<file path="src/rtl/ecg_window_loader_if.sv">
// Bundles the sample stream, window hand-off and status signals of ecg_window_loader.
// slave = loader side, master = producer/consumer side.
interface ecg_window_loader_if #(
  parameter int N_SAMPLES = 187
);
  logic [7:0]             s_data;
  logic                   s_valid;
  logic                   s_ready;
  logic                   flush;
  logic [8*N_SAMPLES-1:0] win_data;
  logic                   win_valid;
  logic                   win_ack;
  logic [7:0]             fill_cnt;
  logic [15:0]            win_total;

  modport slave (
    input  s_data, s_valid, flush, win_ack,
    output s_ready, win_data, win_valid, fill_cnt, win_total
  );

  modport master (
    output s_data, s_valid, flush, win_ack,
    input  s_ready, win_data, win_valid, fill_cnt, win_total
  );
endinterface

</file>
<file path="src/rtl/ecg_window_loader.sv">
// Shifts ECG samples into an N_SAMPLES-byte window and holds it until acked; 1-cycle win_valid latency,
// no samples taken while a window is held. Define WIN_OVERLAP_EN to keep N_SAMPLES-HOP samples across windows.
module ecg_window_loader #(
  parameter int N_SAMPLES = 187,
  parameter int HOP       = 94
) (
  input  logic                  clk,
  input  logic                  reset,
  ecg_window_loader_if.slave    bus
);

  typedef enum logic {FILL, FULL} state_t;

`ifdef WIN_OVERLAP_EN
  localparam bit OVERLAP = 1'b1;
`else
  localparam bit OVERLAP = 1'b0;
`endif

  localparam logic [7:0] LAST   = 8'(N_SAMPLES);
  localparam logic [7:0] RELOAD = OVERLAP ? 8'(N_SAMPLES - HOP) : 8'd0;

  state_t                 state_q, state_d;
  logic [7:0]             fill_q, fill_d;
  logic [15:0]            total_q, total_d;
  logic [8*N_SAMPLES-1:0] data_q;
  logic                   run_q;
  logic                   shift;

  // run_q keeps s_ready low until the first edge after reset release
  always_ff @(posedge clk or negedge reset) begin
    if (!reset) begin
      state_q <= FILL;
      fill_q  <= 8'd0;
      total_q <= 16'd0;
      run_q   <= 1'b0;
    end else begin
      state_q <= state_d;
      fill_q  <= fill_d;
      total_q <= total_d;
      run_q   <= 1'b1;
    end
  end

  always_ff @(posedge clk or negedge reset) begin
    if (!reset) begin
      data_q <= '0;
    end else if (shift) begin
      data_q <= {data_q[8*N_SAMPLES-9:0], bus.s_data};
    end
  end

  always_comb begin
    state_d = state_q;
    fill_d  = fill_q;
    total_d = total_q;
    shift   = 1'b0;
    if (bus.flush) begin
      // flush outranks both a pending sample and an ack
      state_d = FILL;
      fill_d  = 8'd0;
    end else begin
      case (state_q)
        FILL: begin
          if (run_q && bus.s_valid) begin
            shift  = 1'b1;
            fill_d = fill_q + 8'd1;
            if (fill_q + 8'd1 == LAST) begin
              state_d = FULL;
            end
          end
        end
        FULL: begin
          if (bus.win_ack) begin
            state_d = FILL;
            total_d = total_q + 16'd1;
            fill_d  = RELOAD;
          end
        end
        default: state_d = FILL;
      endcase
    end
  end

  assign bus.s_ready   = run_q && (state_q == FILL);
  assign bus.win_valid = (state_q == FULL);
  assign bus.win_data  = data_q;
  assign bus.fill_cnt  = fill_q;
  assign bus.win_total = total_q;

endmodule

</file>
<file path="src/flat_wrapper.sv">
// flat-port wrapper written by rule: the top's interface ports become plain ports
module ecg_window_loader_flat 
#(
  parameter int N_SAMPLES = 187,
  parameter int HOP       = 94
)
  (clk, reset, bus_s_data, bus_s_valid, bus_flush, bus_win_ack, bus_s_ready, bus_win_data, bus_win_valid, bus_fill_cnt, bus_win_total);
  ecg_window_loader_if #(.N_SAMPLES(N_SAMPLES)) bus_i ();
  input  logic clk;
  input  logic reset;
  input wire logic [$bits(bus_i.s_data)-1:0] bus_s_data;
  input wire logic [$bits(bus_i.s_valid)-1:0] bus_s_valid;
  input wire logic [$bits(bus_i.flush)-1:0] bus_flush;
  input wire logic [$bits(bus_i.win_ack)-1:0] bus_win_ack;
  output wire logic [$bits(bus_i.s_ready)-1:0] bus_s_ready;
  output wire logic [$bits(bus_i.win_data)-1:0] bus_win_data;
  output wire logic [$bits(bus_i.win_valid)-1:0] bus_win_valid;
  output wire logic [$bits(bus_i.fill_cnt)-1:0] bus_fill_cnt;
  output wire logic [$bits(bus_i.win_total)-1:0] bus_win_total;
  assign bus_i.s_data = bus_s_data;
  assign bus_i.s_valid = bus_s_valid;
  assign bus_i.flush = bus_flush;
  assign bus_i.win_ack = bus_win_ack;
  assign bus_s_ready = bus_i.s_ready;
  assign bus_win_data = bus_i.win_data;
  assign bus_win_valid = bus_i.win_valid;
  assign bus_fill_cnt = bus_i.fill_cnt;
  assign bus_win_total = bus_i.win_total;
  ecg_window_loader #(.N_SAMPLES(N_SAMPLES), .HOP(HOP)) u_core (.clk(clk), .reset(reset), .bus(bus_i));
endmodule
</file>
<file path="config.mk">
export PLATFORM = asap7
export DESIGN_NAME = ecg_window_loader_flat
export DESIGN_NICKNAME = d
export VERILOG_FILES = /design/src/rtl/ecg_window_loader_if.sv /design/src/rtl/ecg_window_loader.sv /design/src/flat_wrapper.sv
export SDC_FILE = /design/constraint.sdc
export NUM_CORES = 2
export LEC_CHECK = 0
export BUFFER_PORTS_ARGS = -buffer_cell BUFx2_ASAP7_75t_R
export CELL_PAD_IN_SITES_DETAIL_PLACEMENT = 1
export CELL_PAD_IN_SITES_GLOBAL_PLACEMENT = 2
export CORE_MARGIN = 1.5
export CORE_UTILIZATION = 37
export CORNER = BC
export DETAILED_ROUTE_END_ITERATION = 16
export GPL_TIMING_DRIVEN = 0
export PLACE_DENSITY_LB_ADDON = 0.1
export SYNTH_ARGS = -nofsm -noshare
export SYNTH_HDL_FRONTEND = slang
export SYNTH_SLANG_ARGS = --single-unit
</file>
<file path="constraint.sdc">
# times in ps, capacitances in fF
create_clock -name clk -period 210 [get_ports clk]
set_input_delay 21 -clock clk [delete_from_list [all_inputs] [get_ports clk]]
set_output_delay 21 -clock clk [all_outputs]
set_load 0.5 [all_outputs]
</file>
==> flow_summary_export.csv <==
group,metric,value,unit
synthesis,syn_inst,6451,
job,maxCapViolations,0,
run_status,status,"complete, but fails checks",
clocking,clk_path_buf_depth,3,
clocking,cts_made_buffers,84,
layout,fin_nets,9729,
layout,final_cells,10400,
clocking,tritoncts,"done",
timing,fin_crit,255,ps
placement,numPortBuffers,1534,
min_path,hp-class,"in -> async",
synthesis,synth_seq_cells,1522,
critical_path,startpoint_type,"input pin",
drt,routed_wl,33600,µm
power_and_ir_drop,vdd_drop_max,11.7,mV
drt,drc,0,
timing,maxSlewViolCount,27,
timing,tightestPinTransition,334,ps
synthesis,ys_types,30,
floorplan,die_w,53.9,µm
critical_path,cp_max_fo,108,
timing,hold_viol_final,0,
power_and_ir_drop,power.density,26400,nW/µm²
global_routing,grt_first_pass_wirelength,45500,µm
timing,fin_ws,-45.3,ps
clocking,clkSlewWorstSetupHoldPaths,13,ps
drt,routed_via_density,6.73,
clocking,clock_latency,87,ps
layout,antenna_cells,0,
floorplan,die_h,53.9,µm
floorplan,die_area,2910,µm²
synthesis,yosysSeqAreaShare,0.601,
critical_path,cp_common_cell,"BUFx2",
critical_path,cp_slowest_cell,"BUFx16f",
drt,drt_pass1_iterations,4,
synthesis,yosysWarnings,1,
timing,rsz0062_at_grt,"yes",
critical_path,worst-path-buf-inv,8,
critical_path,r2r_end,"u_core.bus.win_total[7]$_DFFE_PN0P_",
placement,dp_hpwl,27100,µm
critical_path,critical_path_class,"in -> async",
placement,dp_cells,10100,
timing,max_freq,3920,MHz
timing,period_share,1.22,
critical_path,end_kind,"async pin",
floorplan,row_count,188,
synthesis,syn_area_per_cell,0.149,µm²
power_and_ir_drop,leakagePower,588,nW
critical_path,reg2reg_slack,-22,ps
timing,setup_viol,1466,
timing,slew_headroom,-0.0430,
critical_path,r2r_start,"u_core.bus.win_valid$_DFF_PN0_",
drt,drt_iter0_markers,1256,
timing,skew,11.3,ps
layout,fillers,17200,
floorplan,io-pin-count,1535,
global_routing,overflow,0,
critical_path,reg2reg_depth,6,
critical_path,path_cells,"BUFx8 > BUFx24 > BUFx2 > BUFx2 > BUFx2 > BUFx6f > BUFx24 > BUFx16f",
timing,fin_hold_ws,10.2,ps
critical_path,cp.required,313,ps
clocking,cts-root-buf,"BUFx16f",
global_routing,grt_pass1_vias,63600,
layout,area_growth,27.8,%
layout,final_util,0.475,
drt,wl_per_cell,3.24,µm
global_routing,grt_usage,0.132,
global_routing,grt_max_degree,110,
clocking,cts.htree.levels,3,
critical_path,cp_top_family,"buffers and inverters",
critical_path,critPathMaxStageDelay,42,ps
floorplan,start_util,0.372,
layout,drive_gt1_frac,0.376,
drt,vias,69700,
critical_path,cp.arrival,359,ps
placement,place_congestion,0.619,
placement,pre_cts_slack,-91.1,ps
run_status,violations,"slew limit, setup timing",
drt,detail-route-antenna-nets,0,
clocking,cts.sinks,1522,
synthesis,syn_area,960,µm²
floorplan,core-area,2580,µm²
==> worst reg2reg max path, delay by kind of cell, from the launching register on <==
family                 cells  stage delay (ps)
XOR/XNOR                   1               11
buffers and inverters      2               40
flip-flops                 1               44
AND/OR/NAND/NOR            3              116
==> per-stage QoR <==
| stage | instance area (µm²) | TNS, ps | total power [W] |
|---|---|---|---|
| after floorplan | 1030 | 0 | 0.0180 |
| after global placement | 1160 | -2827260 | 0.0226 |
| after detailed placement | 1160 | -73551 | 0.0223 |
| after CTS | 1220 | -17675 | 0.0325 |
| after global routing | 1230 | -15207 | 0.0334 |
| final | 1230 | -10454 | 0.0324 |
==> layer usage <==
layer	wire, µm	global-route usage	share of wire	vias up
M7	0	0	0	-
M6	26	0	0.00077	2
M5	1830	0.0418	0.054	14
M4	5520	0.100	0.16	1027
M3	15000	0.249	0.45	4194
M2	11300	0.265	0.33	40300
M1	-	-	-	24100
==> logic make-up after synthesis <==
logic type | after synthesis | synth area share
and+or+nand+nor | 1539 | 0.141
other | 1 | 0.0000455
AOI/OAI and AO/OA | 1514 | 0.161
DFF | 1522 | 0.601
xor gates and xnor gates | 14 | 0.00240
buffers and inverters | 1861 | 0.0953
==> timing repair <==
action / 4_1_cts / 5_1_grt
hold buffers: 65 / 1
hold endpoints to repair: 215 / 3
setup buffers: 2 / 16
gates cloned: 0 / 25
pin swaps: 0 / 1
setup endpoints to repair: 1530 / 2094
==> sequential cells by signal, indices dropped and copies added, names as in the netlist <==
register / count
u_core.bus.fill_cnt: 8
u_core.bus.win_data: 1496
u_core.bus.win_total: 16
u_core.bus.win_valid: 1
u_core.run_q: 1
==> cells in the mapped netlist, drive strengths merged <==
library cell | n | share of area
OR3 | 10 | 0.0010
INV | 1525 | 0.069
AO21 | 12 | 0.0011
AOI21 | 2 | 0.00024
AND3 | 3 | 0.00027
OR4 | 8 | 0.00085
OR5 | 4 | 0.00050
AO32 | 1 | 0.00012
XNOR2 | 14 | 0.0024
TIEHI | 1 | 0.000046
AND2 | 14 | 0.0013
AND4 | 1 | 0.00011
OA21 | 1492 | 0.16
NAND2 | 1490 | 0.14
OR2 | 3 | 0.00030
AO221 | 1 | 0.00017
OA211 | 1 | 0.00012
DFFASRHQN | 1522 | 0.60
BUF | 336 | 0.026
NOR2 | 6 | 0.00055
OAI21 | 5 | 0.00061
==> how the worst max path moves through the flow <==
| stage | from | endpoint | slack, ps | cells past startpoint |
|---|---|---|---|---|
| 2_1_floorplan | u_core.bus.win_valid$_DFF_PN0_ | u_core.bus.win_total[9]$_DFFE_PN0P_ | 9 | 5 |
| 3_3_place_gp | reset | u_core.bus.win_data[38]$_DFFE_PN0P_ | -2110 | 1 |
| 3_5_place_dp | reset | u_core.bus.win_data[936]$_DFFE_PN0P_ | -91 | 5 |
| 4_1_cts | u_core.run_q$_DFF_PN0_ | u_core.bus.win_data[552]$_DFFE_PN0P_ | -18 | 8 |
| 5_1_grt | u_core.bus.win_valid$_DFF_PN0_ | u_core.bus.win_total[7]$_DFFE_PN0P_ | -22 | 6 |
| 6_report | reset | u_core.bus.win_data[1179]$_DFFE_PN0P_ | -45 | 8 |
==> area by class of cell <==
class                      instances  area (µm²)  area share
clock inverter                    33        3.53     0.00288
buffer                           335        30.8      0.0251
sequential                      1522         577       0.470
tie                             1523        66.6      0.0543
timing repair buffer            1658         131       0.107
inverter                        1525        66.7      0.0544
tap                              566        16.5      0.0135
multi-input combinational       3067         292       0.238
clock buffer                     123        42.5      0.0346
==> where the power goes <==
group / leakage (nW) / switching [W] / internal (W)
Combinational: 362 / 0.00423 / 0.00422
Sequential: 181 / 0.00159 / 0.0121
Clock: 45.7 / 0.00417 / 0.00611
==> cells in the final DEF, fill, tap and decap left out, drive strengths merged <==
cell and n:
OR3 10, AND4 1, OA211 1, OA21 1492, AO21 12, AO32 1
BUF 2116, OR5 4, OR4 8, AO221 1, TIEHI 1523, DFFASRHQN 1522
AND3 3, OAI21 5, NAND2 1490, AOI21 2, CKINVDC 2, NOR2 6
INV 1556, AND2 14, OR2 3, XNOR2 14
Power figures use the tool's default switching activity.
